This run uses the IHP SG13G2 PDK with a modified .lib file. The gates' delay, capacitance and power values were changed, so the results differ from those of the original IHP SG13G2. The other PDK files (.lef, .gds, wire RC) are unchanged.

[config.mk]
export PLATFORM = ihp-sg13g2
export DESIGN_NAME = lfu_arbiter_flat
export DESIGN_NICKNAME = d
export VERILOG_FILES = /design/src/rtl/lfu_arbiter_pkg.sv /design/src/rtl/lfu_arbiter_if.sv /design/src/rtl/lfu_arbiter_min_select.sv /design/src/rtl/lfu_arbiter.sv /design/src/flat_wrapper.sv
export SDC_FILE = /design/constraint.sdc
export NUM_CORES = 1
export LEC_CHECK = 0
export ABC_CLOCK_PERIOD_IN_PS = 8100
export BUFFER_PORTS_ARGS = -buffer_cell sg13g2_buf_2
export CORE_MARGIN = 20
export CORE_UTILIZATION = 30
export DETAILED_ROUTE_END_ITERATION = 10
export GPL_TIMING_DRIVEN = 0
export LIB_FILES = /design/modified/sg13g2_stdcell_typ_1p20V_25C.lib
export PLACE_DENSITY = 0.57
export SLEW_MARGIN = 30
export SYNTH_ARGS = -nofsm -noshare
export SYNTH_HDL_FRONTEND = slang
export SYNTH_SLANG_ARGS = --single-unit
[constraint.sdc]
create_clock -name clk -period 8.1 [get_ports clk]
set_input_delay 1.62 -clock clk [delete_from_list [all_inputs] [get_ports clk]]
set_output_delay 1.62 -clock clk [all_outputs]
set_load 0.02 [all_outputs]
[src/rtl/lfu_arbiter_pkg.sv]
// Shared types and default sizing for the least-frequently-used arbiter.
package lfu_pkg;

  localparam int N_REQ        = 4;
  localparam int CNT_W        = 8;
  localparam int HOLD_MAX_DEF = 16;

  typedef enum logic [1:0] {
    IDLE,
    GRANT,
    RELEASE
  } state_t;

  typedef logic [N_REQ-1:0][CNT_W-1:0] cnt_arr_t;

endpackage

[src/rtl/lfu_arbiter_if.sv]
// Request/grant bundle between the requester front end and the LFU arbiter.
interface lfu_arbiter_if
  import lfu_pkg::*;
#(
  parameter int N  = N_REQ,
  parameter int CW = CNT_W
);

  logic [N-1:0]         req;
  logic                 rel;
  logic [N-1:0]         gnt;
  logic                 busy;
  logic [$clog2(N)-1:0] owner;
  logic [N*CW-1:0]      count;
  logic                 forced;

  modport master (
    output req, rel,
    input  gnt, busy, owner, count, forced
  );

  modport slave (
    input  req, rel,
    output gnt, busy, owner, count, forced
  );

endinterface

[src/rtl/lfu_arbiter_min_select.sv]
// Combinational argmin over the requesting counters; lowest index wins ties.
module lfu_min_select
  import lfu_pkg::*;
#(
  parameter int N  = N_REQ,
  parameter int CW = CNT_W
) (
  input  logic [N-1:0]          mask,
  input  logic [N-1:0][CW-1:0]  counts,
  output logic [$clog2(N)-1:0]  idx,
  output logic                  valid
);

  localparam int IW = $clog2(N);

  logic [CW-1:0] best;

  // Strict less-than keeps the earlier (lower) index on equal counts.
  always_comb begin
    valid = 1'b0;
    idx   = '0;
    best  = '1;
    for (int unsigned i = 0; i < N; i++) begin
      if (mask[i] && (!valid || counts[i] < best)) begin
        valid = 1'b1;
        idx   = IW'(i);
        best  = counts[i];
      end
    end
  end

endmodule

[src/rtl/lfu_arbiter.sv]
// LFU arbiter: grants the least-used requester, halves all counters on saturation,
// and forces release after HOLD_MAX cycles of continuous ownership.
module lfu_arbiter
  import lfu_pkg::*;
#(
  parameter int N        = N_REQ,
  parameter int CW       = CNT_W,
  parameter int HOLD_MAX = HOLD_MAX_DEF
) (
  input  logic         clk,
  input  logic         rst,
  lfu_arbiter_if.slave bus
);

  localparam int IW = $clog2(N);
  localparam int HW = $clog2(HOLD_MAX);

  state_t                state;
  logic [N-1:0]          gnt_q;
  logic                  busy_q;
  logic [IW-1:0]         owner_q;
  logic [N-1:0][CW-1:0]  cnt_q;
  logic [N-1:0][CW-1:0]  cnt_nxt;
  logic [HW-1:0]         hold_q;
  logic                  forced_q;

  logic [IW-1:0]         win;
  logic                  win_valid;
  logic                  early_exit;
  logic                  timeout;

  lfu_min_select #(
    .N  (N),
    .CW (CW)
  ) u_sel (
    .mask   (bus.req),
    .counts (cnt_q),
    .idx    (win),
    .valid  (win_valid)
  );

  // Halve everything first when the winner is saturated, so the winner lands on 2^(CW-1).
  always_comb begin
    cnt_nxt = cnt_q;
    if (cnt_q[win] == '1) begin
      for (int unsigned i = 0; i < N; i++) begin
        cnt_nxt[i] = cnt_q[i] >> 1;
      end
    end
    cnt_nxt[win] = cnt_nxt[win] + CW'(1);
  end

  assign early_exit = bus.rel || !bus.req[owner_q];
  assign timeout    = (hold_q == HW'(HOLD_MAX - 1));

  always_ff @(posedge clk) begin
    if (!rst) begin
      state    <= IDLE;
      gnt_q    <= '0;
      busy_q   <= 1'b0;
      owner_q  <= '0;
      cnt_q    <= '0;
      hold_q   <= '0;
      forced_q <= 1'b0;
    end else begin
      forced_q <= 1'b0;
      case (state)
        IDLE: begin
          if (win_valid) begin
            state   <= GRANT;
            gnt_q   <= N'(1) << win;
            owner_q <= win;
            busy_q  <= 1'b1;
            hold_q  <= '0;
            cnt_q   <= cnt_nxt;
          end
        end
        GRANT: begin
          if (early_exit || timeout) begin
            state    <= RELEASE;
            gnt_q    <= '0;
            forced_q <= !early_exit;
          end else begin
            hold_q <= hold_q + HW'(1);
          end
        end
        RELEASE: begin
          state  <= IDLE;
          busy_q <= 1'b0;
          hold_q <= '0;
        end
        default: state <= IDLE;
      endcase
    end
  end

  assign bus.gnt    = gnt_q;
  assign bus.busy   = busy_q;
  assign bus.owner  = owner_q;
  assign bus.count  = cnt_q;
  assign bus.forced = forced_q;

endmodule
[src/flat_wrapper.sv]
// flat-port wrapper written by rule: the top's interface ports become plain ports
module lfu_arbiter_flat import lfu_pkg::*;
#(
  parameter int N        = N_REQ,
  parameter int CW       = CNT_W,
  parameter int HOLD_MAX = HOLD_MAX_DEF
)
  (clk, rst, bus_req, bus_rel, bus_gnt, bus_busy, bus_owner, bus_count, bus_forced);
  lfu_arbiter_if #(.N(N), .CW(CW)) bus_i ();
  input  logic clk;
  input  logic rst;
  input wire logic [$bits(bus_i.req)-1:0] bus_req;
  input wire logic [$bits(bus_i.rel)-1:0] bus_rel;
  output wire logic [$bits(bus_i.gnt)-1:0] bus_gnt;
  output wire logic [$bits(bus_i.busy)-1:0] bus_busy;
  output wire logic [$bits(bus_i.owner)-1:0] bus_owner;
  output wire logic [$bits(bus_i.count)-1:0] bus_count;
  output wire logic [$bits(bus_i.forced)-1:0] bus_forced;
  assign bus_i.req = bus_req;
  assign bus_i.rel = bus_rel;
  assign bus_gnt = bus_i.gnt;
  assign bus_busy = bus_i.busy;
  assign bus_owner = bus_i.owner;
  assign bus_count = bus_i.count;
  assign bus_forced = bus_i.forced;
  lfu_arbiter #(.N(N), .CW(CW), .HOLD_MAX(HOLD_MAX)) u_core (.clk(clk), .rst(rst), .bus(bus_i));
endmodule
[ihp-sg13g2_excerpts/config.mk]
# Some lines of ihp-sg13g2/config.mk
# A value set with ?= is a default, which the design's own settings replace.
export DONT_USE_CELLS += \
sg13g2_lgcp_1 \
sg13g2_sighold \
sg13g2_slgcp_1 \
sg13g2_dfrbp_2
export IO_PLACER_V ?= Metal2
export IO_PLACER_H ?= Metal3
export CORE_MARGIN ?= 17.5
export PLACE_DENSITY ?= 0.65
export MIN_ROUTING_LAYER    ?= Metal2
export MAX_ROUTING_LAYER    ?= Metal5
[ihp-sg13g2_excerpts/tech.lef]
# Some lines of ihp-sg13g2/lef/sg13g2_tech.lef
LAYER Metal1
  TYPE ROUTING ;
  DIRECTION HORIZONTAL ;
  PITCH 0.42 ;
  WIDTH 0.16 ;
END Metal1
LAYER Metal2
  TYPE ROUTING ;
  DIRECTION VERTICAL ;
  PITCH 0.48 ;
  WIDTH 0.20 ;
END Metal2
LAYER Metal3
  TYPE ROUTING ;
  DIRECTION HORIZONTAL ;
  PITCH 0.42 ;
  WIDTH 0.20 ;
END Metal3
LAYER Metal4
  TYPE ROUTING ;
  DIRECTION VERTICAL ;
  PITCH 0.48 ;
  WIDTH 0.20 ;
END Metal4
LAYER Metal5
  TYPE ROUTING ;
  DIRECTION HORIZONTAL ;
  PITCH 0.42 ;
  WIDTH 0.20 ;
END Metal5
# Some lines of ihp-sg13g2/lef/sg13g2_stdcell.lef
SITE CoreSite
  CLASS CORE ;
  SIZE 0.48 BY 3.78 ;
END CoreSite
[ihp-sg13g2_excerpts/setRC.tcl]
# Some lines of ihp-sg13g2/setRC.tcl
# Resistance in kohm and capacitance in pF, per um of wire. Final timing uses extracted values instead.
set_layer_rc -layer Metal2 -resistance 2.53519E-03 -capacitance 1.69121E-04
set_layer_rc -layer Metal3 -resistance 1.54329E-03 -capacitance 1.82832E-04
set_layer_rc -layer Metal4 -resistance 6.31424E-04 -capacitance 1.66454E-04
set_layer_rc -layer Metal5 -resistance 6.84051E-04 -capacitance 8.57431E-05
set_wire_rc -signal -resistance 2.07259E-03 -capacitance 1.73072E-04
set_wire_rc -clock -resistance 2.48603E-03 -capacitance 1.44812E-04
[ihp-sg13g2_excerpts/modified/cells.lib]
/* modified .lib (not the original values) */
/* Excerpt of the modified library that the flow read. Cells: for some kinds of gate, the type with
   the most instances after synthesis of run 1. Some cells of the worst setup path after layout of
   run 1 are included. Delay tables are given for some arcs of that path, cut to the rows and
   columns near its slews and loads. Where several tables fit an arc's edges, the slowest sets its
   delay; tables that set no delay on this path are left out. Further tables are examples, with
   their first few index points only. Everything else is left out. */
/* /design/modified/sg13g2_stdcell_typ_1p20V_25C.lib (modified) */
library (sg13g2_stdcell_typ_1p20V_25C) {
  delay_model : table_lookup;
  capacitive_load_unit (1,pf);
  leakage_power_unit : "1pW";
  time_unit : "1ns";
  voltage_unit : "1V";
  input_threshold_pct_fall : 50;
  input_threshold_pct_rise : 50;
  nom_voltage : 1.2;
  output_threshold_pct_fall : 50;
  output_threshold_pct_rise : 50;
  slew_lower_threshold_pct_fall : 20;
  slew_lower_threshold_pct_rise : 20;
  slew_upper_threshold_pct_fall : 80;
  slew_upper_threshold_pct_rise : 80;
  power_lut_template (POWER_7x7ds1) {
    variable_1 : input_transition_time;
    variable_2 : total_output_net_capacitance;
  }
  lu_table_template (TIMING_DELAY_7x7ds1) {
    variable_1 : input_net_transition;
    variable_2 : total_output_net_capacitance;
  }
  power_lut_template (passive_POWER_7x1ds1) {
    variable_1 : input_transition_time;
  }
  cell (sg13g2_a21oi_1) {
    area : 9.072;
    cell_leakage_power : 152.254;
    pin (Y) {
      direction : "output";
      function : "!((A1*A2)+B1)";
    }
    pin (A1) {
      direction : "input";
      capacitance : 0.0030742;
    }
    pin (A2) {
      direction : "input";
      capacitance : 0.00311048;
    }
    pin (B1) {
      direction : "input";
      capacitance : 0.00293586;
    }
  }
  cell (sg13g2_a22oi_1) {
    area : 10.8486;
    pin (Y) {
      direction : "output";
      function : "!((A1*A2)+(B1*B2))";
      timing () {
        related_pin : "B1";
        timing_sense : negative_unate;
        timing_type : combinational;
        when : "(A1 * !A2)";
        cell_rise (TIMING_DELAY_7x7ds1) {
          index_1 ("0.0186, 0.0966, 0.174");
          index_2 ("0.001, 0.0234, 0.039");
          values ( \
            "0.0404787, 0.134392, 0.198435", \
            "0.0621915, 0.159911, 0.224152", \
            "0.0770016, 0.18434, 0.249099" \
          );
        }
      }
    }
    pin (A1) {
      direction : "input";
      capacitance : 0.00316568;
    }
    pin (A2) {
      direction : "input";
      capacitance : 0.0031576;
    }
    pin (B1) {
      direction : "input";
      capacitance : 0.00309863;
    }
    pin (B2) {
      direction : "input";
      capacitance : 0.0030757;
    }
  }
  cell (sg13g2_and2_1) {
    area : 9.072;
    cell_leakage_power : 198.158;
    pin (X) {
      direction : "output";
      function : "(A*B)";
      timing () {
        related_pin : "A";
        timing_sense : positive_unate;
        timing_type : combinational;
        cell_rise (TIMING_DELAY_7x7ds1) {
          index_1 ("0.0186, 0.0966");
          index_2 ("0.001, 0.0234");
          values ( \
            "0.0656345, 0.133731", \
            "0.0975023, 0.166563" \
          );
        }
      }
    }
    pin (A) {
      direction : "input";
      capacitance : 0.00259341;
    }
    pin (B) {
      direction : "input";
      capacitance : 0.00258684;
    }
  }
  cell (sg13g2_buf_1) {
    area : 7.2576;
    cell_leakage_power : 121.349;
    pin (X) {
      direction : "output";
      function : "A";
    }
    pin (A) {
      direction : "input";
      capacitance : 0.00194652;
    }
  }
  cell (sg13g2_buf_2) {
    area : 9.072;
    pin (X) {
      direction : "output";
      function : "A";
      timing () {
        related_pin : "A";
        timing_sense : positive_unate;
        timing_type : combinational;
        cell_rise (TIMING_DELAY_7x7ds1) {
          index_1 ("0.0186, 0.0966, 0.174");
          index_2 ("0.001, 0.0468");
          values ( \
            "0.0549469, 0.123678", \
            "0.0916382, 0.161429", \
            "0.115378, 0.18662" \
          );
        }
      }
    }
    pin (A) {
      direction : "input";
      capacitance : 0.00225256;
    }
  }
  cell (sg13g2_buf_8) {
    area : 23.5872;
    pin (X) {
      direction : "output";
      function : "A";
      timing () {
        related_pin : "A";
        timing_sense : positive_unate;
        timing_type : combinational;
        cell_rise (TIMING_DELAY_7x7ds1) {
          index_1 ("0.0186, 0.0966, 0.174, 0.3294, 0.6408");
          index_2 ("0.001, 0.1872");
          values ( \
            "0.054753, 0.126137", \
            "0.0918049, 0.164341", \
            "0.11591, 0.190371", \
            "0.150767, 0.229601", \
            "0.198826, 0.287025" \
          );
        }
      }
    }
    pin (A) {
      direction : "input";
      capacitance : 0.00736657;
    }
  }
  cell (sg13g2_dfrbpq_1) {
    area : 48.9888;
    cell_leakage_power : 847.457;
    pin (Q) {
      direction : "output";
      function : "IQ";
      timing () {
        related_pin : "CLK";
        timing_sense : non_unate;
        timing_type : rising_edge;
        cell_rise (TIMING_DELAY_7x7ds1) {
          index_1 ("0.0186, 0.0966");
          index_2 ("0.001, 0.0234");
          values ( \
            "0.193827, 0.274729", \
            "0.240415, 0.32203" \
          );
        }
      }
    }
    pin (CLK) {
      direction : "input";
      capacitance : 0.00315744;
      internal_power () {
        rise_power (passive_POWER_7x1ds1) {
          index_1 ("0.0186, 0.0966, 0.174");
          values ( \
            "0.00972118, 0.00938124, 0.00940447" \
          );
        }
      }
    }
    pin (D) {
      direction : "input";
      capacitance : 0.00161837;
    }
    pin (RESET_B) {
      direction : "input";
      capacitance : 0.00579879;
    }
    ff (IQ,IQN) {
      clear : "RESET_B'";
      clocked_on : "CLK";
      next_state : "D";
    }
  }
  cell (sg13g2_inv_1) {
    area : 5.4432;
    cell_leakage_power : 74.3438;
    pin (Y) {
      direction : "output";
      function : "!(A)";
      timing () {
        related_pin : "A";
        timing_sense : negative_unate;
        timing_type : combinational;
        cell_rise (TIMING_DELAY_7x7ds1) {
          index_1 ("0.0186, 0.0966");
          index_2 ("0.001, 0.0234, 0.039");
          values ( \
            "0.0150122, 0.0619747, 0.09354", \
            "0.0290784, 0.0929867, 0.12581" \
          );
        }
      }
    }
    pin (A) {
      direction : "input";
      capacitance : 0.00324022;
    }
  }
  cell (sg13g2_mux2_1) {
    area : 18.144;
    cell_leakage_power : 231.559;
    pin (X) {
      direction : "output";
      function : "(!S*A0)+(S*A1)";
      timing () {
        related_pin : "A0";
        timing_sense : positive_unate;
        timing_type : combinational;
        cell_rise (TIMING_DELAY_7x7ds1) {
          index_1 ("0.0186, 0.0966, 0.174");
          index_2 ("0.001, 0.0234");
          values ( \
            "0.074652, 0.141382", \
            "0.108209, 0.175254", \
            "0.131045, 0.198933" \
          );
        }
      }
      internal_power () {
        related_pin : "S";
        rise_power (POWER_7x7ds1) {
          index_1 ("0.0186, 0.0966, 0.174");
          index_2 ("0.001, 0.0234");
          values ( \
            "0.00934907, 0.00974109", \
            "0.00925499, 0.00962713", \
            "0.00922286, 0.00952207" \
          );
        }
      }
    }
    pin (A0) {
      direction : "input";
      capacitance : 0.00233566;
    }
    pin (A1) {
      direction : "input";
      capacitance : 0.00242307;
    }
    pin (S) {
      direction : "input";
      capacitance : 0.00424226;
    }
  }
  cell (sg13g2_nand2_1) {
    area : 7.2576;
    cell_leakage_power : 152.742;
    pin (Y) {
      direction : "output";
      function : "!(A*B)";
    }
    pin (A) {
      direction : "input";
      capacitance : 0.00245304;
    }
    pin (B) {
      direction : "input";
      capacitance : 0.0025314;
    }
  }
  cell (sg13g2_nand2b_1) {
    area : 9.072;
    pin (Y) {
      direction : "output";
      function : "!(!A_N*B)";
      timing () {
        related_pin : "A_N";
        timing_sense : positive_unate;
        timing_type : combinational;
        cell_rise (TIMING_DELAY_7x7ds1) {
          index_1 ("0.0966, 0.174");
          index_2 ("0.001, 0.0234");
          values ( \
            "0.0777514, 0.137851", \
            "0.0968922, 0.157542" \
          );
        }
      }
    }
    pin (A_N) {
      direction : "input";
      capacitance : 0.00190585;
    }
    pin (B) {
      direction : "input";
      capacitance : 0.00257156;
    }
  }
  cell (sg13g2_nor2_1) {
    area : 7.2576;
    cell_leakage_power : 117.751;
    pin (Y) {
      direction : "output";
      function : "!(A+B)";
      internal_power () {
        related_pin : "B";
        rise_power (POWER_7x7ds1) {
          index_1 ("0.0186, 0.0966");
          index_2 ("0.001, 0.0234");
          values ( \
            "0.00171762, 0.00203889", \
            "0.00165348, 0.00184412" \
          );
        }
      }
    }
    pin (A) {
      direction : "input";
      capacitance : 0.00301027;
    }
    pin (B) {
      direction : "input";
      capacitance : 0.00288987;
    }
  }
  cell (sg13g2_nor4_1) {
    area : 10.8864;
    pin (Y) {
      direction : "output";
      function : "!(A+B+C+D)";
      timing () {
        related_pin : "C";
        timing_sense : negative_unate;
        timing_type : combinational;
        cell_rise (TIMING_DELAY_7x7ds1) {
          index_1 ("0.0186, 0.0966, 0.174, 0.3294");
          index_2 ("0.001, 0.0234");
          values ( \
            "0.065413, 0.244247", \
            "0.0814492, 0.261559", \
            "0.0928265, 0.277962", \
            "0.109386, 0.311043" \
          );
        }
      }
    }
    pin (A) {
      direction : "input";
      capacitance : 0.00295688;
    }
    pin (B) {
      direction : "input";
      capacitance : 0.00297297;
    }
    pin (C) {
      direction : "input";
      capacitance : 0.00294261;
    }
    pin (D) {
      direction : "input";
      capacitance : 0.00280426;
    }
  }
  cell (sg13g2_o21ai_1) {
    area : 9.072;
    cell_leakage_power : 260.878;
    pin (Y) {
      direction : "output";
      function : "!((A1+A2)*B1)";
      timing () {
        related_pin : "A1";
        timing_sense : negative_unate;
        timing_type : combinational;
        cell_rise (TIMING_DELAY_7x7ds1) {
          index_1 ("0.0186, 0.0966");
          index_2 ("0.001, 0.0234, 0.039");
          values ( \
            "0.0668415, 0.223627, 0.330984", \
            "0.0953483, 0.256032, 0.363672" \
          );
        }
      }
    }
    pin (A1) {
      direction : "input";
      capacitance : 0.00354013;
    }
    pin (A2) {
      direction : "input";
      capacitance : 0.00350763;
    }
    pin (B1) {
      direction : "input";
      capacitance : 0.00337011;
    }
  }
  cell (sg13g2_or2_1) {
    area : 9.072;
    cell_leakage_power : 142.47;
    pin (X) {
      direction : "output";
      function : "(A+B)";
    }
    pin (A) {
      direction : "input";
      capacitance : 0.00219719;
    }
    pin (B) {
      direction : "input";
      capacitance : 0.00204444;
    }
  }
  cell (sg13g2_or4_1) {
    area : 14.5152;
    pin (X) {
      direction : "output";
      function : "(A+B+C+D)";
      timing () {
        related_pin : "A";
        timing_sense : positive_unate;
        timing_type : combinational;
        cell_rise (TIMING_DELAY_7x7ds1) {
          index_1 ("0.0186, 0.0966, 0.174");
          index_2 ("0.001, 0.0234, 0.039");
          values ( \
            "0.062146, 0.126216, 0.166866", \
            "0.10178, 0.165709, 0.206373", \
            "0.129167, 0.194232, 0.234748" \
          );
        }
      }
    }
    pin (A) {
      direction : "input";
      capacitance : 0.00230319;
    }
    pin (B) {
      direction : "input";
      capacitance : 0.00222246;
    }
    pin (C) {
      direction : "input";
      capacitance : 0.00219331;
    }
    pin (D) {
      direction : "input";
      capacitance : 0.00212024;
    }
  }
  cell (sg13g2_tiehi) {
    area : 7.2576;
    cell_leakage_power : 94.6477;
    pin (L_HI) {
      direction : "output";
      function : "1";
    }
  }
  cell (sg13g2_xnor2_1) {
    area : 14.5152;
    cell_leakage_power : 225.93;
    pin (Y) {
      direction : "output";
      function : "!(A^B)";
      timing () {
        related_pin : "A";
        timing_sense : non_unate;
        timing_type : combinational;
        cell_rise (TIMING_DELAY_7x7ds1) {
          index_1 ("0.0186, 0.0966, 0.174");
          index_2 ("0.001, 0.0234");
          values ( \
            "0.0359014, 0.123034", \
            "0.0540789, 0.144265", \
            "0.0653712, 0.162602" \
          );
        }
      }
    }
    pin (A) {
      direction : "input";
      capacitance : 0.00640884;
    }
    pin (B) {
      direction : "input";
      capacitance : 0.00580067;
    }
  }
}
Results with the modified .lib:
* Word level (Yosys, flattened, before mapping)
Cells that the tools add are included.
** Word-level totals
- Flip-flop bits (word level) :: 46
- Bits of input ports :: 7
- Output and inout bits :: 40
- Word-level logic and storage cells :: 81
** Operators by class
- Add/subtract/negate cells :: 2
- Order comparisons :: 6
- Equal/unequal tests :: 7
- Shift-type cells :: 1
- Mux-type cells :: 31
- Reductions and logical operators :: 24
** Operator list (number)
- 8-bit 2-to-1 mux :: 6
- 8-bit binary-select mux with 2-bit select :: 2
- 32-bit bitwise mux :: 1
- 32-bit 2-to-1 mux :: 1
- 8-bit less-than comparator :: 3
- 8-bit demux with 2-bit select :: 1
- 4-bit 2-to-1 mux :: 4
- 4-bit one-hot mux with 3 select lines :: 1
- 3-bit AND reduction :: 3
- 8-bit by 1-bit adder with 8-bit output, second input constant :: 1
- 8-bit == test, second input constant :: 1
- 2-bit 2-to-1 mux :: 4
- 4-bit one-hot mux with 2 select lines :: 1
- 1-bit 2-to-1 mux :: 7
- 2-bit by 3-bit less-than comparator with 1-bit output, second input constant :: 2
- 2-bit AND reduction :: 3
- 1-bit logical NOT :: 5
- 1-bit logical OR :: 5
- 4-bit by 1-bit adder with 4-bit output, second input constant :: 1
- 4-bit == test, second input constant :: 1
- 1-bit logical AND :: 4
- 2-bit != test, second input constant :: 2
- 2-bit one-hot mux with 2 select lines :: 1
- 2-bit nonzero test :: 2
- other kinds (9) :: 9

* Logic depth before layout (Yosys ltp)
Gate-level depths: netlist of run 1.
- Word-level depth :: 21
- Mapped depth :: 23
- Mapped depth without buffers :: 15

* By module
From an unflattened synthesis of run 1, not the netlist that was laid out.
** Unflattened totals
- Cell total of the unflattened synthesis :: 524
- Area total of the unflattened synthesis :: 7199.0 um^2
** Modules (own cells, without submodules)
- lfu_arbiter :: instances 1, cells an instance 329, area each 5217.9 um^2, seq. area each 2253.5 um^2
- lfu_min_select :: instances 1, cells an instance 195, area each 1981.1 um^2, seq. area each 0.0 um^2

* Worst setup path before layout of run 1
No wires, ideal clock.
- Kind :: input port to flip-flop
- Start :: input port bus_req[0]
- End :: register u_core.cnt_q (netlist bit u_core.bus.count[13])
- Library setup time :: 0.162 ns
- Arrival :: 3.686 ns
- Required time :: 7.938 ns
- Path slack :: 4.252 ns
- Stages :: 23
- Buffers on the path :: 8
- Cells stage by stage :: buf_8 -> nand2b_1 -> a22oi_1 -> and2_1 -> a21oi_2 -> o21ai_1 -> buf_4 -> mux2_1 -> a22oi_1 -> buf_4 -> and3_2 -> mux2_2 -> buf_8 -> nand4_1 -> buf_4 -> a21oi_1 -> nand4_1 -> buf_2 -> or4_1 -> buf_4 -> buf_8 -> nand3_1 -> nand4_1
** Between the ends
- Word-level cells in the longest chain between the ends :: 21
- Elaborated cells on any way between the ends :: 36
- Those cells by class :: add/sub (1); order compare (5); eq/ne (1); mux (18); reduce/logical (11)
** RTL lines
- start, declared :: RTL line flat_wrapper.sv:12 : input wire logic [$bits(bus_i.req)-1:0] bus_req;
- 8-bit 2-to-1 mux or 1-bit 2-to-1 mux (tied branches) :: RTL line lfu_arbiter_min_select.sv:24 : if (mask[i] && (!valid || counts[i] < best)) begin
- 8-bit less-than comparator or 1-bit logical NOT (tied branches) :: RTL line lfu_arbiter_min_select.sv:24
- 1-bit logical OR :: RTL line lfu_arbiter_min_select.sv:24
- 1-bit logical AND :: RTL line lfu_arbiter_min_select.sv:24
- 8-bit 2-to-1 mux or 1-bit 2-to-1 mux (tied branches) :: RTL line lfu_arbiter_min_select.sv:24
- 8-bit less-than comparator or 1-bit logical NOT (tied branches) :: RTL line lfu_arbiter_min_select.sv:24
- 1-bit logical OR :: RTL line lfu_arbiter_min_select.sv:24
- 1-bit logical AND :: RTL line lfu_arbiter_min_select.sv:24
- [5 not listed]
- 8-bit binary-select mux with 2-bit select :: RTL line lfu_arbiter.sv:45 : if (cnt_q[win] == '1) begin
- 8-bit 2-to-1 mux (implied by the code) :: RTL line lfu_arbiter.sv:45
- 8-bit == test :: RTL line lfu_arbiter.sv:45
- 32-bit 2-to-1 mux :: RTL line lfu_arbiter.sv:45
- 8-bit binary-select mux with 2-bit select :: RTL line lfu_arbiter.sv:50 : cnt_nxt[win] = cnt_nxt[win] + CW'(1);
- 8-bit 2-to-1 mux (implied by the code) :: RTL line lfu_arbiter.sv:50
- 8-bit by 1-bit adder with 8-bit output :: RTL line lfu_arbiter.sv:50
- 32-bit bitwise mux :: RTL line lfu_arbiter.sv:50
- end signal, assigned :: RTL line lfu_arbiter.sv:75 : cnt_q <= cnt_nxt;
- end, declared :: RTL line lfu_arbiter.sv:22 : logic [N-1:0][CW-1:0] cnt_q;
Several ways; a longest one is shown, not always the timed one. The select of a mux whose other input is x is not followed.
A chain may end at the register's enable or synchronous reset.

* Final worst setup path of run 1
- Start :: input port bus_req[0]
- End :: register u_core.cnt_q (netlist bit u_core.bus.count[16])
The elaborated chain is that of the path after synthesis.

* The excerpt's cells in the synthesized netlist of run 1
** Instances and area
- nor2_1 :: number 67, total area 486.3 um^2
- nand2_1 :: number 53, total area 384.7 um^2
- o21ai_1 :: number 49, total area 444.5 um^2
- dfrbpq_1 :: number 46, total area 2253.5 um^2
- a21oi_1 :: number 42, total area 381.0 um^2
- inv_1 :: number 36, total area 196.0 um^2
- buf_1 :: number 31, total area 225.0 um^2
- mux2_1 :: number 27, total area 489.9 um^2
- a22oi_1 :: number 25, total area 271.2 um^2
- and2_1 :: number 19, total area 172.4 um^2
- nand2b_1 :: number 19, total area 172.4 um^2
- buf_2 :: number 10, total area 90.7 um^2
- nor4_1 :: number 9, total area 98.0 um^2
- or2_1 :: number 8, total area 72.6 um^2
- buf_8 :: number 6, total area 141.5 um^2
- xnor2_1 :: number 5, total area 72.6 um^2
- or4_1 :: number 2, total area 29.0 um^2
- tiehi :: number 1, total area 7.3 um^2
- other types (21) :: number 172, total area 2033.9 um^2
- total :: number 627, total area 8022.3 um^2

* Slew, load and delay along the final worst setup path of run 1
Extracted parasitics: loads include the wires, and delays are computed at the effective capacitance, not at the whole load.
** Start of the path
- Kind :: input port to flip-flop
- Input arrival :: 1.6200 ns
** Arcs
- buf_2 :: timing arc A->X, edge in and out rise->rise, input wire delay 0.0000 ns, slew at the input 0.0001 ns, output load 0.0138 pF, arc delay 0.0653 ns, output arrival 1.6854 ns
- buf_8 :: timing arc A->X, edge in and out rise->rise, input wire delay 0.0001 ns, slew at the input 0.0370 ns, output load 0.0194 pF, arc delay 0.0705 ns, output arrival 1.7560 ns
- buf_1 :: timing arc A->X, edge in and out rise->rise, input wire delay 0.0003 ns, slew at the input 0.0232 ns, output load 0.0401 pF, arc delay 0.1606 ns, output arrival 1.9168 ns
- buf_2 :: timing arc A->X, edge in and out rise->rise, input wire delay 0.0004 ns, slew at the input 0.1651 ns, output load 0.0252 pF, arc delay 0.1498 ns, output arrival 2.0671 ns
- buf_1 :: timing arc A->X, edge in and out rise->rise, input wire delay 0.0001 ns, slew at the input 0.0632 ns, output load 0.0381 pF, arc delay 0.1719 ns, output arrival 2.2391 ns
- nand2b_1 :: timing arc B->Y, edge in and out rise->fall, input wire delay 0.0005 ns, slew at the input 0.1572 ns, output load 0.0082 pF, arc delay 0.1010 ns, output arrival 2.3406 ns
- a22oi_1 :: timing arc B1->Y, edge in and out fall->rise, input wire delay 0.0000 ns, slew at the input 0.0667 ns, output load 0.0042 pF, arc delay 0.0677 ns, output arrival 2.4084 ns
- nand3_1 :: timing arc B->Y, edge in and out rise->fall, input wire delay 0.0000 ns, slew at the input 0.0570 ns, output load 0.0112 pF, arc delay 0.1180 ns, output arrival 2.5264 ns
- nor4_1 :: timing arc C->Y, edge in and out fall->rise, input wire delay 0.0001 ns, slew at the input 0.1039 ns, output load 0.0036 pF, arc delay 0.1036 ns, output arrival 2.6301 ns
- or4_1 :: timing arc A->X, edge in and out rise->rise, input wire delay 0.0000 ns, slew at the input 0.0851 ns, output load 0.0118 pF, arc delay 0.1269 ns, output arrival 2.7570 ns
- nand3b_1 :: timing arc C->Y, edge in and out rise->fall, input wire delay 0.0000 ns, slew at the input 0.0550 ns, output load 0.0113 pF, arc delay 0.1233 ns, output arrival 2.8803 ns
- buf_4 :: timing arc A->X, edge in and out fall->fall, input wire delay 0.0002 ns, slew at the input 0.1058 ns, output load 0.0272 pF, arc delay 0.1188 ns, output arrival 2.9993 ns
- [5 not listed]
- buf_2 :: timing arc A->X, edge in and out fall->fall, input wire delay 0.0000 ns, slew at the input 0.0342 ns, output load 0.0267 pF, arc delay 0.1006 ns, output arrival 3.6919 ns
- a22oi_1 :: timing arc B2->Y, edge in and out fall->rise, input wire delay 0.0004 ns, slew at the input 0.0518 ns, output load 0.0137 pF, arc delay 0.0977 ns, output arrival 3.7901 ns
- nand2b_1 :: timing arc A_N->Y, edge in and out rise->rise, input wire delay 0.0002 ns, slew at the input 0.1053 ns, output load 0.0049 pF, arc delay 0.0905 ns, output arrival 3.8808 ns
- buf_4 :: timing arc A->X, edge in and out rise->rise, input wire delay 0.0000 ns, slew at the input 0.0449 ns, output load 0.0070 pF, arc delay 0.0880 ns, output arrival 3.9688 ns
- buf_1 :: timing arc A->X, edge in and out rise->rise, input wire delay 0.0000 ns, slew at the input 0.0252 ns, output load 0.0398 pF, arc delay 0.1605 ns, output arrival 4.1294 ns
- or4_1 :: timing arc A->X, edge in and out rise->rise, input wire delay 0.0006 ns, slew at the input 0.1641 ns, output load 0.0047 pF, arc delay 0.1364 ns, output arrival 4.2664 ns
- buf_4 :: timing arc A->X, edge in and out rise->rise, input wire delay 0.0000 ns, slew at the input 0.0329 ns, output load 0.0089 pF, arc delay 0.0832 ns, output arrival 4.3497 ns
- buf_1 :: timing arc A->X, edge in and out rise->rise, input wire delay 0.0001 ns, slew at the input 0.0264 ns, output load 0.0585 pF, arc delay 0.2116 ns, output arrival 4.5613 ns
- buf_8 :: timing arc A->X, edge in and out rise->rise, input wire delay 0.0012 ns, slew at the input 0.2374 ns, output load 0.0270 pF, arc delay 0.1406 ns, output arrival 4.7032 ns
- buf_1 :: timing arc A->X, edge in and out rise->rise, input wire delay 0.0002 ns, slew at the input 0.0357 ns, output load 0.0384 pF, arc delay 0.1611 ns, output arrival 4.8645 ns
- nor2_1 :: timing arc B->Y, edge in and out rise->fall, input wire delay 0.0005 ns, slew at the input 0.1583 ns, output load 0.0038 pF, arc delay 0.0431 ns, output arrival 4.9081 ns
- nor4_1 :: timing arc D->Y, edge in and out fall->rise, input wire delay 0.0000 ns, slew at the input 0.0358 ns, output load 0.0118 pF, arc delay 0.1387 ns, output arrival 5.0468 ns
** At the end point
- Arrival :: 5.0470 ns
- Required time :: 8.0728 ns
- Path slack :: 3.0257 ns

Results with the modified .lib:
==> results of run 1 <==
==> cells in the final DEF (no fill, tap or decap), types with 15 or more instances in the layout <==
master / instances
sg13g2_and2_1: 19
sg13g2_a22oi_1: 25
sg13g2_a21oi_1: 42
sg13g2_buf_2: 53
sg13g2_nand4_1: 24
sg13g2_nor3_1: 32
sg13g2_buf_8: 15
sg13g2_nand2b_1: 19
sg13g2_nand2_1: 53
sg13g2_tiehi: 46
sg13g2_buf_1: 52
sg13g2_inv_1: 36
sg13g2_nand3_1: 23
sg13g2_nor2_1: 67
sg13g2_a221oi_1: 26
sg13g2_o21ai_1: 49
sg13g2_dfrbpq_1: 46
sg13g2_buf_4: 16
sg13g2_mux2_1: 27
==> state kept, by name, summed over array words and instances (netlist names) <==
register           flops
u_core.bus.count      32
u_core.bus.gnt         4
u_core.hold_q          4
u_core.bus.owner       2
u_core.state           2
u_core.bus.busy        1
u_core.bus.forced      1
==> final timing paths <==
path,end,from,slack (ns),cells after the start
setup reg to reg,u_core.bus.count[16],u_core.bus.count[2],4.47,26
hold / removal,u_core.hold_q[3],u_core.hold_q[3],0.31,2
setup / recovery,u_core.bus.count[16],bus_req[0],3.03,29
hold reg to reg,u_core.hold_q[3],u_core.hold_q[3],0.31,2
==> per-layer routing <==
metal   routed length (um)  part of all wire
Metal3               10900              0.47
Metal5                  82            0.0035
Metal4                1470             0.063
Metal2               10700              0.46
==> worst max-delay path: cells and delay by family <==
| kind | cells | cell delay (ns) |
|---|---|---|
| and+or+nand+nor | 12 | 1.34 |
| AOI/OAI and AO/OA | 2 | 0.17 |
| buffers and inverters | 15 | 1.91 |
==> power by group through the flow <==
stage               Clock (mW)  Sequential [mW]  Combinational (mW)
finish                   0.156            0.369               0.851
CTS                      0.161            0.369               0.840
floorplan                    0            0.393               0.572
detailed placement           0            0.372               0.836
global route             0.171            0.374               0.921
global placement             0            0.371               0.835
==> final cells by class <==
cell class	instances	area, um2
inverter	36	196
buffer	61	660
multi-input combinational	483	4910
fill	1792	16800
timing repair buffer	64	543
tie	46	334
sequential	46	2250
clock buffer	11	241
==> logic make-up (layout without fill, tap and decap cells) <==
family                    after synthesis  after routing  synth area share
DFF                                    46             46             0.281
AOI/OAI and AO/OA                     158            158             0.210
buffers and inverters                  97            172             0.107
other                                   1             46          0.000905
and+or+nand+nor                       289            289             0.320
muxes                                  29             29            0.0683
xor gates and xnor gates                7              7            0.0127
==> metrics by stage <==
step | util | worst slack (ns)
floorplan | - | 4.25
global placement | 0.337 | 3.70
detailed placement | 0.343 | 2.91
CTS | 0.353 | 3.09
global route | 0.353 | 2.79
finish | 0.353 | 3.03
==> run summary, run 1 <==
outcome = complete, no violations
most common library cells after synthesis = sg13g2_nor2_1, sg13g2_nand2_1, sg13g2_o21ai_1
fraction of final layout cells sized beyond drive strength 1 = 0.133
final weighted congestion in routability-driven placement = 0.493
final cell count without fillers = 747
cell row count = 42
final hold violations = 0
synth top area cells = sg13g2_dfrbpq_1, sg13g2_mux2_1, sg13g2_nor2_1
sequential-to-total area share from yosys stat = 0.281
clock slew at the register clock pins of the worst setup and hold paths = 0.03 ns
YS warnings = 1
top cell type's share of synthesized area = 0.281
RSZ-0062 raised after global routing = no
clock network fraction of total power = 0.113
Peak supply drop = 0.00281 V
flip-flop and latch count after synthesis = 46
largest fanout of any net on the critical path = 8
DRC errors left = 0
Final TNS setup = 0 ns
total number of H-tree levels = 3
synthesized area per cell = 12.8 um2
initial antenna violation count = 0
total routing resource utilization after global routing = 0.0736
clock root buffer = sg13g2_buf_8
cell with the most instances after synthesis = sg13g2_nor2_1
sequential share of power = 0.268
max-cap violation count = 0
Fmax = 197 MHz
pins over their fanout limit = 0
area after detailed placement = 8890 um2
Period minus WS final = 5.07 ns
Clock Skews = 0.00962 ns
highest-delay cell along the critical path = sg13g2_buf_1
count of nets left with antenna violations after detail routing = 0
via count normalized by instance count = 6.68
startpoint-to-endpoint class of the critical path = in -> reg
post-layout instance area = 9130 um2
nets@finish = 754
Die Wd = 204 um
Hold/Removal Path Class = reg -> reg
via count of the first global-routing pass = 4840
Metal4 usage in global routing = 0.00552
CP Launch Type = input pin
kind of capture point of the worst setup path = register
hold slack = 0.308 ns
number of iterations in the first detailed-routing pass = 4
grt ovf = 0
total detailed-routing wirelength = 23.2 mm
GR Util Metal2 = 0.168
commonest register cell after synthesis = sg13g2_dfrbpq_1
cell mode on critical path = sg13g2_buf_1
vias = 4988
pin count of the biggest net entering global routing = 9
Req. time, crit path = 8.07 ns
CTS tree = built
half-perimeter wire length after placement = 18.9 mm
number of cells produced by synthesis = 627
worst-skew pair later-pin latency = 0.18 ns
Tightest Pin Transition = 0.334 ns
inserted tap cell count = 0
number of top-level pins = 47
die height = 204 um
net switching power of the design = 0.603 mW
placed cell count = 736
setup repair bufs after CTS = 0
Synth Cell Area = 8020 um2
Worst slew margin = 0.867
ant diodes = 0
Max Buffers Root-to-Sink = 2
clock buffers created by TritonCTS = 9
power per standard cell area = 151 nW/um2
DR iter-0 viols = 320
area of the placeable core = 25900 um2
cell type with the highest aggregate area in the netlist = sg13g2_dfrbpq_1
Worst path max stage delay = 0.21 ns
combinational share of power = 0.619
Unique masters post-synth = 39
overall die area = 41400 um2
count of input and output buffers = 43
initial core utilization = 0.310
GRT Max-Usage Layer = Metal2
Metal3 Usage GRT = 0.126
Clock Sinks = 46
area growth from synthesis to final layout = 13.8%
post-DR wirelength/cell = 31.0 um
max-slew violation count = 0
arrival time at the worst endpoint = 5.05 ns
wire length of the first global-routing pass = 34.2 mm
number of failing setup endpoints in the final timing report = 0
switching power as a share of total power = 0.438
total power after layout = 1.38 mW
count of hold-fix buffers inserted at cts = 0
fin crit share = 0.626
# resized after CTS = 0
P_int = 0.771 mW
leakage power total = 1720 nW
Note: power is estimated with default switching activity, not from simulation.
==> run 2: changes to the inputs <==
- ABC_CLOCK_PERIOD_IN_PS: 8100 -> 4600
- PLACE_DENSITY: 0.57 -> 0.58
- clock period: 8.1 -> 4.6 ns (I/O delays scaled with it)
Results with the modified .lib:
==> run 2 against run 1 <==
  * Clock-buffer cell count unchanged
  * Clock power up 74%
  * Clock skew down 0.0020 ns
  * Worst setup slack worse by 2.7 ns
  * Cell area about the same
  * Utilization about the same
  * Largest cell class unchanged
  * Highest routed layer unchanged
  * Power up 76%
==> run summary, run 2 (synthesis results as in run 1) <==
final hold violations = 0
Period minus WS final = 4.28 ns
most frequent cells in the layout = sg13g2_nor2_1, sg13g2_buf_2, sg13g2_nand2_1
wire length of the first global-routing pass = 34.2 mm
Peak supply drop = 0.00586 V
hold_sp = u_core.hold_q[3]
DRC errors left = 0
die height = 204 um
Clock Skews = 0.00764 ns
initial core utilization = 0.310
commonest non-fill, non-tap cell in the layout = sg13g2_nor2_1
Die Wd = 204 um
leakage power total = 1710 nW
area after detailed placement = 8890 um2
kind of capture point of the worst setup path = register
half-perimeter wire length after placement = 18.9 mm
worst-skew pair later-pin latency = 0.18 ns
final weighted congestion in routability-driven placement = 0.494
final cell count without fillers = 747
clock root buffer = sg13g2_buf_8
clock buffers created by TritonCTS = 9
highest-delay cell along the critical path = sg13g2_nand2b_1
post-layout instance area = 9140 um2
number of failing setup endpoints in the final timing report = 0
placed cell count = 736
worst-case setup slack after placement = 0.0860 ns
post-route worst setup slack = 0.319 ns
overall die area = 41400 um2
total number of H-tree levels = 3
Worst path max stage delay = 0.18 ns
Worst slew margin = 0.858
DR iter-0 viols = 257
vias = 5008
count of input and output buffers = 43
post-DR wirelength/cell = 31.0 um
pin count of the biggest net entering global routing = 9
number of iterations in the first detailed-routing pass = 5
Detail Route Metal3 WL = 10.9 mm
clock network fraction of total power = 0.112
setup repair bufs after CTS = 0
Fmax = 234 MHz
inserted tap cell count = 0
via count normalized by instance count = 6.70
CP Launch Type = input pin
total routing resource utilization after global routing = 0.0732
cell mode on critical path = sg13g2_buf_4
CTS tree = built
flip-flop count of the largest register after layout = 32
Req. time, crit path = 4.60 ns
number of top-level pins = 47
area growth from synthesis to final layout = 13.9%
launch point of the worst reg-to-reg path = u_core.bus.count[2]
pins over their fanout limit = 0
cell row count = 42
arrival time at the worst endpoint = 4.28 ns
count of nets left with antenna violations after detail routing = 0
routed wire length on Metal4 = 1.08 mm
Metal2 layer wirelength in the final routing = 11.1 mm
max-cap violation count = 0
Final TNS setup = 0 ns
Clock Sinks = 46
grt ovf = 0
fin crit share = 0.931
ant diodes = 0
core occupancy in the finished layout = 0.353
nets@finish = 754
power per standard cell area = 265 nW/um2
worst setup path startpoint = bus_req[0]
Tightest Pin Transition = 0.355 ns
via count of the first global-routing pass = 4857
initial antenna violation count = 0
largest fanout of any net on the critical path = 8
startpoint-to-endpoint class of the critical path = in -> reg
RSZ-0062 raised after global routing = no
clock slew at the register clock pins of the worst setup and hold paths = 0.03 ns
Hold/Removal Path Class = reg -> reg
P_int = 1.36 mW
total power after layout = 2.42 mW
hold slack = 0.306 ns
fraction of final layout cells sized beyond drive strength 1 = 0.134
combinational share of power = 0.620
total detailed-routing wirelength = 23.1 mm
max-slew violation count = 0
setup slack of the worst register-to-register path = 1.06 ns
area of the placeable core = 25900 um2
net switching power of the design = 1.06 mW
Max Buffers Root-to-Sink = 2
switching power as a share of total power = 0.439
sequential share of power = 0.268
outcome = complete, no violations
## run 2: worst paths after layout
check | cells past startpoint | endpoint
setup reg to reg | 26 | u_core.bus.count[3]
hold reg to reg | 2 | u_core.hold_q[3]
hold / removal | 2 | u_core.hold_q[3]
setup / recovery | 29 | u_core.bus.count[3]
## run 2: final cells by class
class                           instances  area (um2)
Fill cell                            1806       16800
Multi-Input combinational cell        483        4910
Sequential cell                        46        2250
Buffer                                 61         660
Timing Repair Buffer                   64         544
Tie cell                               46         334
Clock buffer                           11         241
Inverter                               36         196
## run 2: worst max-delay path, delay by kind of cell
| family | cells | cell delay [ns] |
|---|---|---|
| AOI/OAI and AO/OA | 6 | 0.52 |
| buffers and inverters | 14 | 1.67 |
| muxes | 1 | 0.16 |
| and+or+nand+nor | 8 | 1.01 |
## run 2: layer usage
| metal | global-route usage | vias to the layer above | share of wire |
|---|---|---|---|
| Metal2 | 0.173 | 2373 | 0.48 |
| Metal1 | - | 2453 | - |
| Metal4 | 0 | 4 | 0.047 |
| Metal3 | 0.125 | 178 | 0.47 |
| Metal5 | 0 | - | 0.0015 |
## run 2: what timing repair did
action,4_1_cts,5_1_grt
setup endpoints to repair,0,1
hold buffers,0,0
resized for setup,0,1
## run 2: power by group through the flow
stage	registers (mW)	clock network [mW]	logic (mW)
final	0.649	0.271	1.50
after detailed placement	0.655	0	1.47
after global placement	0.654	0	1.47
after floorplan	0.692	0	1.01
after CTS	0.650	0.278	1.48
after global routing	0.658	0.293	1.62
==> run 3: changes to the inputs <==
- ABC_CLOCK_PERIOD_IN_PS: 4600 -> 3600
- CTS_CLUSTER_SIZE: default -> 7
- clock period: 4.6 -> 3.6 ns (I/O delays scaled with it)
Results with the modified .lib:
==> run 3 against run 2 <==
  * First-iteration DRC count up 21%
  * Worst setup slack worse by 0.22 ns
  * Clock-buffer cell count unchanged
  * Critical endpoint is now u_core.bus.count[20]
  * Largest cell class unchanged
==> run summary, run 3 (synthesis results as in run 1) <==
hold worst-path end = u_core.hold_q[3]
ant diodes = 0
final weighted congestion in routability-driven placement = 0.494
final hold violations = 0
Period minus WS final = 3.50 ns
number of iterations in the first detailed-routing pass = 4
fraction of final layout cells sized beyond drive strength 1 = 0.151
inserted tap cell count = 0
vias = 5107
number of top-level pins = 47
CTS tree = built
Hold/Removal Path Class = reg -> reg
Worst slew margin = 0.879
area of the placeable core = 25900 um2
fin crit share = 0.972
arrival time at the worst endpoint = 3.49 ns
Reg2Reg Capture Point = u_core.bus.count[20]
Final TNS setup = 0 ns
clock slew at the register clock pins of the worst setup and hold paths = 0.03 ns
R2R cell count = 28
pin count of the biggest net entering global routing = 9
startpoint-to-endpoint class of the critical path = in -> reg
kind of capture point of the worst setup path = register
number of cells traversed by the worst hold path = 2
Detail Route Metal3 WL = 11.0 mm
power per standard cell area = 339 nW/um2
most frequent cells in the layout = sg13g2_nor2_1, sg13g2_buf_1, sg13g2_buf_2
Fmax = 286 MHz
setup slack of the worst register-to-register path = 0.52 ns
worst-case setup slack after placement = -0.714 ns
largest fanout of any net on the critical path = 8
CP Launch Type = input pin
Clock Skews = 0.00777 ns
total power after layout = 3.18 mW
wire length of the first global-routing pass = 34.4 mm
Worst path max stage delay = 0.15 ns
Metal2 layer wirelength in the final routing = 11.0 mm
total number of H-tree levels = 3
total detailed-routing wirelength = 23.5 mm
area growth from synthesis to final layout = 17.1%
via count of the first global-routing pass = 4876
nets@finish = 774
Tightest Pin Transition = 0.302 ns
Peak supply drop = 0.00670 V
hold_sp = u_core.hold_q[3]
initial core utilization = 0.310
launch point of the worst reg-to-reg path = u_core.bus.count[5]
worst-skew pair later-pin latency = 0.18 ns
total routing resource utilization after global routing = 0.0735
Clock Sinks = 46
max-slew violation count = 0
via count normalized by instance count = 6.66
count of hold-fix buffers inserted at cts = 0
cell row count = 42
Req. time, crit path = 3.59 ns
routed wire length on Metal4 = 1.58 mm
Max Buffers Root-to-Sink = 2
DR iter-0 viols = 312
half-perimeter wire length after placement = 18.9 mm
initial antenna violation count = 0
die height = 204 um
DRC errors left = 0
Die Wd = 204 um
count of input and output buffers = 43
clock root buffer = sg13g2_buf_8
overall die area = 41400 um2
cell mode on critical path = sg13g2_buf_1
commonest non-fill, non-tap cell in the layout = sg13g2_nor2_1
highest-delay cell along the critical path = sg13g2_mux2_1
post-DR wirelength/cell = 30.7 um
outcome = complete, no violations
max-cap violation count = 0
number of failing setup endpoints in the final timing report = 0
clock buffers created by TritonCTS = 9
grt ovf = 0
pins over their fanout limit = 0
flip-flop count of the largest register after layout = 32
post-route worst setup slack = 0.100 ns
leakage power total = 1690 nW
count of nets left with antenna violations after detail routing = 0
-- run 3: cell count changes in the layout (fill, tap and decap cells not counted), moves of 3 or more --
cell and delta:
sg13g2_buf_1 +9, sg13g2_buf_8 +3, sg13g2_buf_2 +3, sg13g2_buf_4 +5
-- run 3: final cells by class --
cell class	instances	area [um2]
Fill cell	1798	16500
Inverter	36	196
Sequential cell	46	2250
Clock buffer	11	241
Timing Repair Buffer	86	780
Buffer	59	660
Multi-Input combinational cell	483	4930
Tie cell	46	334
-- run 3: power by group --
part / internal (mW) / switching [mW]
sequential: 0.765 / 0.0639
clock: 0.200 / 0.145
combinational: 0.827 / 1.18
total: 1.79 / 1.39
-- run 3: worst max-delay path: cells and delay by family --
kind	cells	cell delay, ns
and+or+nand+nor	6	0.66
muxes	1	0.15
buffers and inverters	15	1.23
AOI/OAI and AO/OA	8	0.72
-- run 3: worst max-delay path by stage --
stage | from | to | slack, ns | cells past startpoint
after global placement | bus_req[0] | u_core.bus.count[19] | 0.1 | 22
after global routing | bus_req[0] | u_core.bus.count[20] | -0.03 | 30
final | bus_req[0] | u_core.bus.count[20] | 0.10 | 30
after CTS | bus_req[0] | u_core.bus.count[13] | 0.01 | 29
after detailed placement | bus_req[0] | u_core.bus.count[3] | -0.71 | 29
after floorplan | bus_req[0] | u_core.bus.count[13] | 0.65 | 23
-- run 3: repair_timing --
item                       CTS  global route
resized for setup           15            12
setup endpoints to repair   31            20
pin swaps                    2            10
setup buffers                4            18
hold endpoints to repair     0             0
-- run 3: layer usage --
metal,up-vias,global-route usage,share of wire
Metal2,2373,0.173,0.47
Metal3,235,0.126,0.47
Metal5,-,0,0.00021
Metal4,2,0,0.067
Metal1,2497,-,-
-- run 3: stage by stage --
step	area, um2	utilization	hold WS, ns	cells
after floorplan	8350	-	0.285	672
after global placement	8740	0.337	0.300	715
after detailed placement	8890	0.343	0.300	736
after CTS	9220	0.356	0.310	751
after global routing	9390	0.363	0.326	767
final	9390	0.363	0.306	767
